### src/rtl/uart_byte_tx_pkg.sv
// Shared definitions for the UART byte transmitter/receiver pair: FSM state codes,
// parity modes and the baud divisor derivation so both directions agree on bit timing.
package uart_byte_tx_pkg;

    localparam logic [2:0] ST_IDLE   = 3'd0;
    localparam logic [2:0] ST_START  = 3'd1;
    localparam logic [2:0] ST_DATA   = 3'd2;
    localparam logic [2:0] ST_PARITY = 3'd3;
    localparam logic [2:0] ST_STOP   = 3'd4;

    localparam int PARITY_NONE = 0;
    localparam int PARITY_ODD  = 1;
    localparam int PARITY_EVEN = 2;

    // Integer divide: the bit period is truncated, never rounded, so rx and tx stay identical.
    function automatic int calc_baud_div(input int clock_freq, input int baud);
        return clock_freq / baud;
    endfunction

    function automatic bit parity_enabled(input int mode);
        return (mode == PARITY_ODD) || (mode == PARITY_EVEN);
    endfunction

    function automatic logic parity_bit(input int mode, input logic [7:0] data);
        logic w_bit;
        case (mode)
            PARITY_ODD:  w_bit = ~^data;
            PARITY_EVEN: w_bit = ^data;
            PARITY_NONE: w_bit = 1'b0;
            default:     w_bit = 1'b0;
        endcase
        return w_bit;
    endfunction

endpackage

### src/rtl/uart_byte_tx_baud_cnt.sv
// Bit-period counter: runs 0..BAUD_DIV-1 while enabled and flags the last clock of each bit.
module uart_byte_tx_baud_cnt #(
    parameter int BAUD_DIV = 434
) (
    input  logic i_clk,
    input  logic i_rst_n,
    input  logic i_enable,
    input  logic i_clear,
    output logic o_bit_end
);

    localparam int            CW   = (BAUD_DIV > 1) ? $clog2(BAUD_DIV) : 1;
    localparam logic [CW-1:0] LAST = CW'(BAUD_DIV - 1);

    logic [CW-1:0] r_count;

    assign o_bit_end = i_enable && (r_count == LAST);

    always_ff @(posedge i_clk or negedge i_rst_n) begin
        if (!i_rst_n) begin
            r_count <= '0;
        end else if (i_clear) begin
            r_count <= '0;
        end else if (i_enable) begin
            r_count <= o_bit_end ? '0 : r_count + CW'(1);
        end
    end

endmodule

### src/rtl/uart_byte_tx.sv
// UART byte transmitter: start bit, 8 data bits LSB first, optional parity, 1 or 2 stop bits.
// The line is driven straight from a flop so it never glitches.
module uart_byte_tx
    import uart_byte_tx_pkg::*;
#(
    parameter int CLOCK_FREQ = 50_000_000,
    parameter int BAUD       = 115200,
    parameter int PARITY     = 0,
    parameter int STOP_BITS  = 1
) (
    input  logic       Clk,
    input  logic       Reset_n,
    input  logic       Send_Go,
    input  logic [7:0] Data,
    output logic       uart_tx,
    output logic       Tx_Busy,
    output logic       Tx_Done
);

    localparam int BAUD_DIV   = calc_baud_div(CLOCK_FREQ, BAUD);
    localparam bit HAS_PARITY = parity_enabled(PARITY);
    localparam bit TWO_STOP   = (STOP_BITS == 2);

    logic [2:0] r_state;
    logic [7:0] r_shift;
    logic [2:0] r_bitcnt;
    logic       r_parity;
    logic       r_stopcnt;
    logic       r_tx;
    logic       r_busy;
    logic       r_done;

    logic w_accept;
    logic w_cnt_en;
    logic w_bit_end;

    assign w_accept = Send_Go && !r_busy;
    assign w_cnt_en = (r_state != ST_IDLE);

    uart_byte_tx_baud_cnt #(
        .BAUD_DIV (BAUD_DIV)
    ) u_baud_cnt (
        .i_clk     (Clk),
        .i_rst_n   (Reset_n),
        .i_enable  (w_cnt_en),
        .i_clear   (!w_cnt_en),
        .o_bit_end (w_bit_end)
    );

    // Every state change happens on a bit boundary, and the next line level is loaded
    // on that same edge, so each bit lasts exactly BAUD_DIV clocks.
    always_ff @(posedge Clk or negedge Reset_n) begin
        if (!Reset_n) begin
            r_state   <= ST_IDLE;
            r_shift   <= 8'h00;
            r_bitcnt  <= 3'd0;
            r_parity  <= 1'b0;
            r_stopcnt <= 1'b0;
            r_tx      <= 1'b1;
            r_busy    <= 1'b0;
            r_done    <= 1'b0;
        end else begin
            r_done <= 1'b0;
            case (r_state)
                ST_IDLE: begin
                    if (w_accept) begin
                        r_state   <= ST_START;
                        r_shift   <= Data;
                        r_parity  <= parity_bit(PARITY, Data);
                        r_bitcnt  <= 3'd0;
                        r_stopcnt <= 1'b0;
                        r_tx      <= 1'b0;
                        r_busy    <= 1'b1;
                    end
                end
                ST_START: begin
                    if (w_bit_end) begin
                        r_state <= ST_DATA;
                        r_tx    <= r_shift[0];
                    end
                end
                ST_DATA: begin
                    if (w_bit_end) begin
                        if (r_bitcnt == 3'd7) begin
                            if (HAS_PARITY) begin
                                r_state <= ST_PARITY;
                                r_tx    <= r_parity;
                            end else begin
                                r_state <= ST_STOP;
                                r_tx    <= 1'b1;
                            end
                        end else begin
                            r_bitcnt <= r_bitcnt + 3'd1;
                            r_shift  <= {1'b0, r_shift[7:1]};
                            r_tx     <= r_shift[1];
                        end
                    end
                end
                ST_PARITY: begin
                    if (w_bit_end) begin
                        r_state <= ST_STOP;
                        r_tx    <= 1'b1;
                    end
                end
                ST_STOP: begin
                    if (w_bit_end) begin
                        if (TWO_STOP && !r_stopcnt) begin
                            r_stopcnt <= 1'b1;
                        end else begin
                            r_state <= ST_IDLE;
                            r_busy  <= 1'b0;
                            r_done  <= 1'b1;
                        end
                    end
                end
                default: begin
                    r_state <= ST_IDLE;
                    r_tx    <= 1'b1;
                    r_busy  <= 1'b0;
                end
            endcase
        end
    end

    assign uart_tx = r_tx;
    assign Tx_Busy = r_busy;
    assign Tx_Done = r_done;

endmodule
### config.mk
export PLATFORM = asap7
export DESIGN_NAME = uart_byte_tx
export DESIGN_NICKNAME = d
export VERILOG_FILES = /design/src/rtl/uart_byte_tx_pkg.sv /design/src/rtl/uart_byte_tx_baud_cnt.sv /design/src/rtl/uart_byte_tx.sv
export SDC_FILE = /design/constraint.sdc
export NUM_CORES = 1
export LEC_CHECK = 0
export BUFFER_PORTS_ARGS = -buffer_cell BUFx3_ASAP7_75t_R
export CAP_MARGIN = 15
export CORE_ASPECT_RATIO = 1.5
export CORE_MARGIN = 3
export CORE_UTILIZATION = 55
export CORNER = TC
export DETAILED_ROUTE_END_ITERATION = 10
export PLACE_DENSITY_LB_ADDON = 0.1
export SLEW_MARGIN = 40
export SYNTH_ARGS = -nofsm -noshare
export SYNTH_HDL_FRONTEND = slang
export SYNTH_SLANG_ARGS = --single-unit
### constraint.sdc
# times in ps, capacitances in fF
create_clock -name Clk -period 320 [get_ports Clk]
set_input_delay 64 -clock Clk [delete_from_list [all_inputs] [get_ports Clk]]
set_output_delay 64 -clock Clk [all_outputs]
set_load 10 [all_outputs]
==> results of run 1 <==
-- critical path, stage by stage (launching register included) --
cell and delay (ps):
DFFASRHQNx1 89, NAND3x2 36, AO21x2 31, AND4x1 47, BUFx3 32, AND3x1 26, AO21x1 17
-- power breakdown --
group	total (uW)	switching [uW]	internal [uW]
clock network	47.9	27.7	20.2
logic	122	57.0	64.8
registers	146	22.2	124
total	315	107	209
-- flip-flops by register name, summed over array words and instances, names as in the netlist --
signal and count:
r_shift 8, r_bitcnt 3, uart_tx 1, Tx_Done 1
r_state 3, Tx_Busy 1, u_baud_cnt.r_count 9
-- kinds of logic (layout without fill, tap and decap cells) --
kind of cell | Yosys count | in the layout | share of synthesized area
xor+xnor | 2 | 2 | 0.0151
buf+inv | 24 | 42 | 0.0726
compound gates | 40 | 40 | 0.188
other cells | 1 | 26 | 0.00205
flops | 26 | 26 | 0.463
simple gates | 58 | 58 | 0.260
-- cell usage after synthesis --
library cell,count,area share
DFFASRHQNx1,26,0.46
AO21x1,19,0.078
INVx1,19,0.039
AND2x2,12,0.049
AND3x1,11,0.045
NAND2x1,11,0.045
OA21x2,9,0.043
NOR2x1,5,0.021
AND4x1,4,0.019
OR2x2,4,0.016
OR3x1,4,0.016
AO21x2,3,0.014
OAI21x1,3,0.016
AND4x2,2,0.011
AO32x1,2,0.011
AOI21x1,2,0.011
BUFx6f,2,0.014
OR5x1,2,0.011
XOR2x2,2,0.015
AOI211x1,1,0.0082
BUFx12f,1,0.012
BUFx2,1,0.0034
BUFx3,1,0.0041
NAND2x2,1,0.0068
NAND3x2,1,0.014
OA211x2,1,0.0055
OR2x4,1,0.0055
TIEHIx1,1,0.0021
-- final cells by class --
| type | instances | area (sq um) |
|---|---|---|
| clock buffer | 4 | 0.394 |
| fill | 209 | 11.3 |
| inverter | 19 | 0.831 |
| multi-input combinational | 100 | 9.86 |
| sequential | 26 | 9.86 |
| tap | 54 | 1.57 |
| tie | 26 | 1.14 |
| timing repair buffer | 19 | 1.66 |
-- per-stage QoR --
stage	hold WS, ps	cell area, sq um
floorplan	37.3	22.4
global placement	58.5	24.9
detailed placement	58.9	24.9
CTS	13.2	25.3
global route	10.1	25.3
finish	11.3	25.3
-- per-layer routing --
metal / vias to the layer above / wire length, microns / share of wire
M2: 785 / 123 / 0.34
M6: 0 / 0 / 0
M3: 52 / 194 / 0.53
M7: - / 0 / 0
M5: 0 / 21 / 0.057
M1: 566 / - / -
M4: 19 / 25 / 0.068
-- how the worst max path moves through the flow --
stage / start / to / slack [ps]
after floorplan: r_state[1] / r_bitcnt[0] / 51
after global placement: r_state[2] / r_shift[7] / 33
after detailed placement: r_state[2] / r_shift[7] / 32
after CTS: r_state[2] / r_shift[7] / 25
after global routing: r_state[2] / r_shift[7] / 14
final: r_state[2] / r_shift[7] / 24
==> metrics.csv, run 1 <==
metric,value,unit
dieArea,151,sq um
synth_cells,151,
std_cell_rows,27,
grt_pass1_vias,1424,
io_buffers,13,
vias,1422,
leakagePower,0.0176,uW
post-route-util,0.691,
path_clk_slew,41,ps
worstMarginPinSlew,80.6,ps
ctsHoldBuffers,0,
cts_max_level,1,
cts_buffers,3,
drc_errors,0,
routedWlPerCell,1.48,microns
insertion_delay,50,ps
grt_pass1_wl,611,microns
clockBufferDepth,2,
cp.required,355,ps
clock-root-buffer,BUFx2,
rsz0062_at_grt,no,
fin_crit,296,ps
finalNetCount,206,
core,36.6,sq um
die_w,11.1,microns
fmax,3370,MHz
detail_route.iter0.violations,49,
wl,366,microns
cp_max_fo,8,
pre_cts_ws,32.1,ps
finalNonFillerCells,248,
finalCritPeriodShare,0.926,
timing.final.ws_setup,23.5,ps
cp-end-kind,flop,
regToRegSetupSlack,24,ps
netlist_area,21.3,sq um
finalHoldViolations,0,
ys_warn_count,1,
rr_worst_depth,6,
vdd_drop_max,5.23,mV
synth-seq-cells,26,
yosysUniqueCellTypes,28,
layout_common_cells,"DFFASRHQNx1 (26), TIEHIx1 (26), INVx1 (19), AO21x1 (19), BUFx3 (19)",
overflow,0,
die_y,13.6,microns
place.gp.congestion,0.531,
cts.sinks,26,
cp.arrival,331,ps
avgSynthCellArea,0.141,sq um
antenna_cells,0,
place_inst,244,
syn2layout_area_growth,18.8,%
use_m3,0.0650,
worstReg2RegEnd,r_shift[7],
p_per_area,12500,nW/um^2
cp-start-kind,flop,
cts_setup_buffers,0,
hold_class,input pin to async pin,
r2r_start,r_state[2],
setup_viol,0,
slew_viol_final,0,
grt_max_degree,27,
relSlewSlack,0.748,
crit_type,flop to flop,
cts.repair.resized,0,
ys_seq_area_frac,0.463,
power,315,uW
use_m2,0.0548,
status,"complete, no violations",
ant_nets,0,
io_pins,14,
maxCapViolCount,0,
first_pass_iters,2,
grt-busiest-layer,M3,
tns,0,ps
m4_usage,0.0113,
fin_worst_skew,4.75,ps
dp_hpwl,295,microns
drive_gt1_frac,0.304,
grtUsageTotal,0.0302,
initial_utilization,0.582,
tritoncts,built,
vias_per_cell,5.73,
Note: power is estimated with default switching activity, not from simulation.
==> inputs of run 2 (changes only) <==
- CORE_UTILIZATION: 55 -> 53
- clock period: 320 -> 240 ps (I/O delays scaled with it)
==> run 2 against run 1 <==
Compared with the run above:
- the run now ends with negative setup slack unresolved
- routed wire length is 18% higher
- register-to-register slack lost 41 ps
- fmax up 15%
- critical path depth stayed put
- final area is 14% higher
- clock skew grew 0.41 ps
- cell count rose by 14%
- largest power group is now combinational logic
==> metrics.csv, run 2 (same netlist as run 1, synthesis figures left out) <==
metric,value,unit
stdcell_area,29.0,sq um
p_per_area,15800,nW/um^2
clock-root-buffer,BUFx2,
finalHoldViolations,0,
rsz0062_at_grt,yes,
grt_pass1_vias,1561,
die_w,11.2,microns
routedWlPerCell,1.53,microns
grt_max_degree,27,
path_clk_slew,42,ps
cp-start-kind,flop,
fin_crit,257,ps
ant_nets,0,
top_regs,"u_baud_cnt.r_count: 9 flops, r_shift: 8 flops",
syn2layout_area_growth,36.0,%
dpl_cell_area,27.0,sq um
status,finished with violations,
hold_class,input pin to async pin,
cp_max_fo,5,
first_pass_iters,2,
crit_type,flop to flop,
maxCapViolCount,0,
path_cells,NAND3x2 -> AO21x2 -> AND4x2 -> BUFx3 -> AO21x1 -> OA21x2,
cp-end-kind,flop,
die_y,13.8,microns
initial_utilization,0.570,
tritoncts,built,
post-route-util,0.775,
violations,negative setup slack,
cts_buffers,3,
vias,1600,
final_common_cell,BUFx3,
slew_viol_final,0,
drive_gt1_frac,0.424,
cts.sinks,26,
std_cell_rows,27,
worstMarginPinSlew,85.4,ps
pre_cts_ws,-27.6,ps
vias_per_cell,5.65,
relSlewSlack,0.733,
cpLargestDelayFamily,flip-flops,
cpPeakStageDelay,83,ps
grtUsageTotal,0.0319,
fin_worst_skew,5.16,ps
path_buf_inv,1,
regMostFlops,u_baud_cnt.r_count,
dieArea,154,sq um
finalCritPeriodShare,1.07,
timing.final.ws_setup,-17.1,ps
vdd_drop_max,8.36,mV
layout_common_cells,"BUFx3 (46), DFFASRHQNx1 (26), TIEHIx1 (26), INVx1 (19), AO21x1 (19)",
cp.arrival,294,ps
setup_viol,16,
leakagePower,0.0251,uW
grt_pass1_wl,668,microns
finalNetCount,241,
slowest_stage,DFFASRHQNx1,
io_pins,14,
cp.required,277,ps
largest_register_ffs,9,
dp_hpwl,318,microns
cts_max_level,1,
place.gp.congestion,0.500,
core,37.4,sq um
detail_route.iter0.violations,49,
clockBufferDepth,2,
io_buffers,13,
wl,433,microns
fmax,3890,MHz
insertion_delay,51,ps
holdWs,11.1,ps
antenna_cells,0,
overflow,0,
drc_errors,0,
[run 2: per-stage QoR]
| step | total power, uW | TNS (ps) | std cells |
|---|---|---|---|
| after floorplan | 334 | -234 | 176 |
| final | 458 | -191 | 283 |
| after global routing | 473 | -295 | 283 |
| after CTS | 453 | -202 | 278 |
| after global placement | 381 | -236 | 266 |
| after detailed placement | 385 | -271 | 266 |
[run 2: layer usage]
metal	vias to the layer above	wire, microns	global-route usage
M1	639	-	-
M2	887	143	0.0576
M3	57	238	0.0714
M4	17	32	0.0118
M5	0	19	0.0124
M6	0	0	0
M7	-	0	0
[run 2: timing repair]
| item | 4_1_cts | 5_1_grt |
|---|---|---|
| endpoints found under the setup margin | 14 | 20 |
| hold buffers | 1 | 0 |
| resized for setup | 7 | 6 |
| gates cloned | 0 | 2 |
| pin swaps | 9 | 9 |
| setup buffers | 7 | 3 |
| endpoints found under the hold margin | 25 | 0 |
[run 2: cell type report]
cell class / instances / area [sq um]
multi-input combinational: 102 / 10.4
clock buffer: 4 / 0.394
timing repair buffer: 52 / 4.83
tap: 54 / 1.57
fill: 199 / 8.43
sequential: 26 / 9.86
tie: 26 / 1.14
inverter: 19 / 0.831
[run 2: worst paths after layout]
| check | slack, ps | cells past startpoint | end | startpoint |
|---|---|---|---|---|
| setup / recovery | -17 | 6 | r_shift[0] | r_state[1] |
| hold reg to reg | 56 | 1 | uart_tx | uart_tx |
| setup reg to reg | -17 | 6 | r_shift[0] | r_state[1] |
| hold / removal | 11 | 2 | Tx_Busy | Reset_n |
| min in group Clk | 14 | 2 | Tx_Busy | Send_Go |
| max in group asynchronous | 183 | 2 | uart_tx | Reset_n |
[run 2: report_power, final]
group | total, uW | switching, uW | internal (uW)
combinational | 208 | 94.4 | 114
sequential | 185 | 19.8 | 165
clock | 64.9 | 37.9 | 27.0
==> inputs of run 3 (changes only) <==
- CORE_ASPECT_RATIO: 1.5 -> 0.8
==> run 3 against run 2 <==
Compared with the run above:
- the run still ends with negative setup slack unresolved
- clock power fell by 15%
- critical endpoint is now r_shift[5]
- power fell by 2.5%
- die area fell by 0.72%
- combinational power barely moved
- largest power group unchanged
==> metrics.csv, run 3 (same netlist as run 1, synthesis figures left out) <==
metric,value,unit
insertion_delay,52,ps
cp-end-kind,flop,
vias_per_cell,6.06,
cpPeakStageDelay,84,ps
grt_max_degree,27,
detail_route.iter0.violations,52,
slew_viol_final,0,
vdd_drop_max,4.19,mV
violations,negative setup slack,
fin_worst_skew,4.94,ps
dp_hpwl,327,microns
die_y,11.7,microns
finalCritPeriodShare,1.09,
vias,1601,
drt-m2-wl,152,microns
top_regs,"u_baud_cnt.r_count: 9 flops, r_shift: 8 flops",
cts_max_level,1,
fmax,3820,MHz
path_cells,NAND3x2 -> AO21x2 -> AND4x2 -> BUFx6f -> AO21x1 -> OA21x2,
layout_common_cells,"BUFx3 (44), DFFASRHQNx1 (26), TIEHIx1 (26), INVx1 (19), AO21x1 (19)",
place.gp.congestion,0.527,
cp_max_fo,7,
first_pass_iters,3,
crit_type,flop to flop,
wl,421,microns
overflow,0,
cts.sinks,26,
drive_gt1_frac,0.406,
fin_crit,262,ps
std_cell_rows,20,
r2r_start,r_state[2],
antenna_cells,0,
die_w,13.1,microns
grtUsageTotal,0.0339,
setup_viol,17,
io_buffers,13,
cp.required,277,ps
slowest_stage,DFFASRHQNx1,
initial_utilization,0.562,
syn2layout_area_growth,30.7,%
routedWlPerCell,1.59,microns
path_clk_slew,45,ps
clock-root-buffer,BUFx2,
place_inst,254,
worstMarginPinSlew,79.3,ps
cpLargestDelayFamily,flip-flops,
final_common_cell,BUFx3,
finalHoldViolations,0,
ant_nets,0,
p_per_area,16000,nW/um^2
wl_m4,37,microns
status,finished with violations,
drc_errors,0,
crit_start,r_state[2],
maxCapViolCount,0,
relSlewSlack,0.752,
timing.final.ws_setup,-21.5,ps
clockBufferDepth,2,
m3_length,205,microns
cts_buffers,3,
largest_register_ffs,9,
holdWs,9.94,ps
cp-start-kind,flop,
rsz0062_at_grt,yes,
path_buf_inv,1,
finalNonFillerCells,264,
grt_pass1_vias,1509,
leakagePower,0.0238,uW
hold_class,input pin to async pin,
io_pins,14,
core,37.9,sq um
cp.arrival,299,ps
dieArea,153,sq um
tritoncts,built,
regMostFlops,u_baud_cnt.r_count,
finalNetCount,236,
grt_pass1_wl,685,microns
post-route-util,0.734,
## run 3: cell count changes in the layout (fill, tap and decap cells not counted)
cell | previous run | this run
NAND2x2 | 4 | 2
BUFx8 | 1 | 0
BUFx3 | 46 | 44
BUFx6f | 5 | 4
NAND2x1 | 9 | 10
INVx3 | 0 | 1
AO21x2 | 4 | 3
## run 3: path summary, 6_finish.rpt
path	slack (ps)	cells after the start	to
max in group asynchronous	182	2	uart_tx
hold reg to reg	56	1	uart_tx
min in group Clk	12	2	Tx_Busy
setup reg to reg	-22	6	r_shift[5]
setup / recovery	-22	6	r_shift[5]
hold / removal	10	2	r_shift[4]
## run 3: power breakdown
group          total, uW  switching (uW)  internal (uW)
Clock               55.0            40.1           14.9
Combinational        207            94.5            113
Sequential           184            19.5            165
## run 3: what timing repair did
action,CTS,global route
setup buffers,4,3
pin swaps,10,8
hold buffers,1,0
gates cloned,0,0
gates resized for setup,8,0
endpoints found under the hold margin,25,0
endpoints found under the setup margin,16,20
## run 3: cell type report
cell class	instances	area (sq um)
clock buffer	3	0.219
tie	26	1.14
tap	40	1.17
fill	205	10.1
multi-input combinational	100	10.0
sequential	26	9.86
inverter	19	0.831
clock inverter	1	0.0729
timing repair buffer	49	4.51
## run 3: worst reg2reg max path, stage delays in order, from the launching register on
cell         delay [ps]
DFFASRHQNx1          84
NAND3x2              31
AO21x2               24
AND4x2               43
BUFx6f               24
AO21x1               20
OA21x2               22
## run 3: metal layers
layer	vias to the layer above	track usage	share of wire
M1	626	-	-
M2	870	0.0731	0.36
M3	87	0.0659	0.49
M4	18	0.0117	0.088
M5	0	0.0143	0.062
M6	0	0	0
M7	-	0	0
## run 3: through the flow
step                TNS (ps)  setup slack, ps  power, uW  area (sq um)
floorplan               -234            -26.1        334          22.4
global placement        -144            -15.7        387          26.7
detailed placement      -202            -20.2        390          26.7
CTS                     -226            -19.6        447          27.7
global route            -317            -25.6        461          27.8
finish                  -235            -21.5        446          27.8
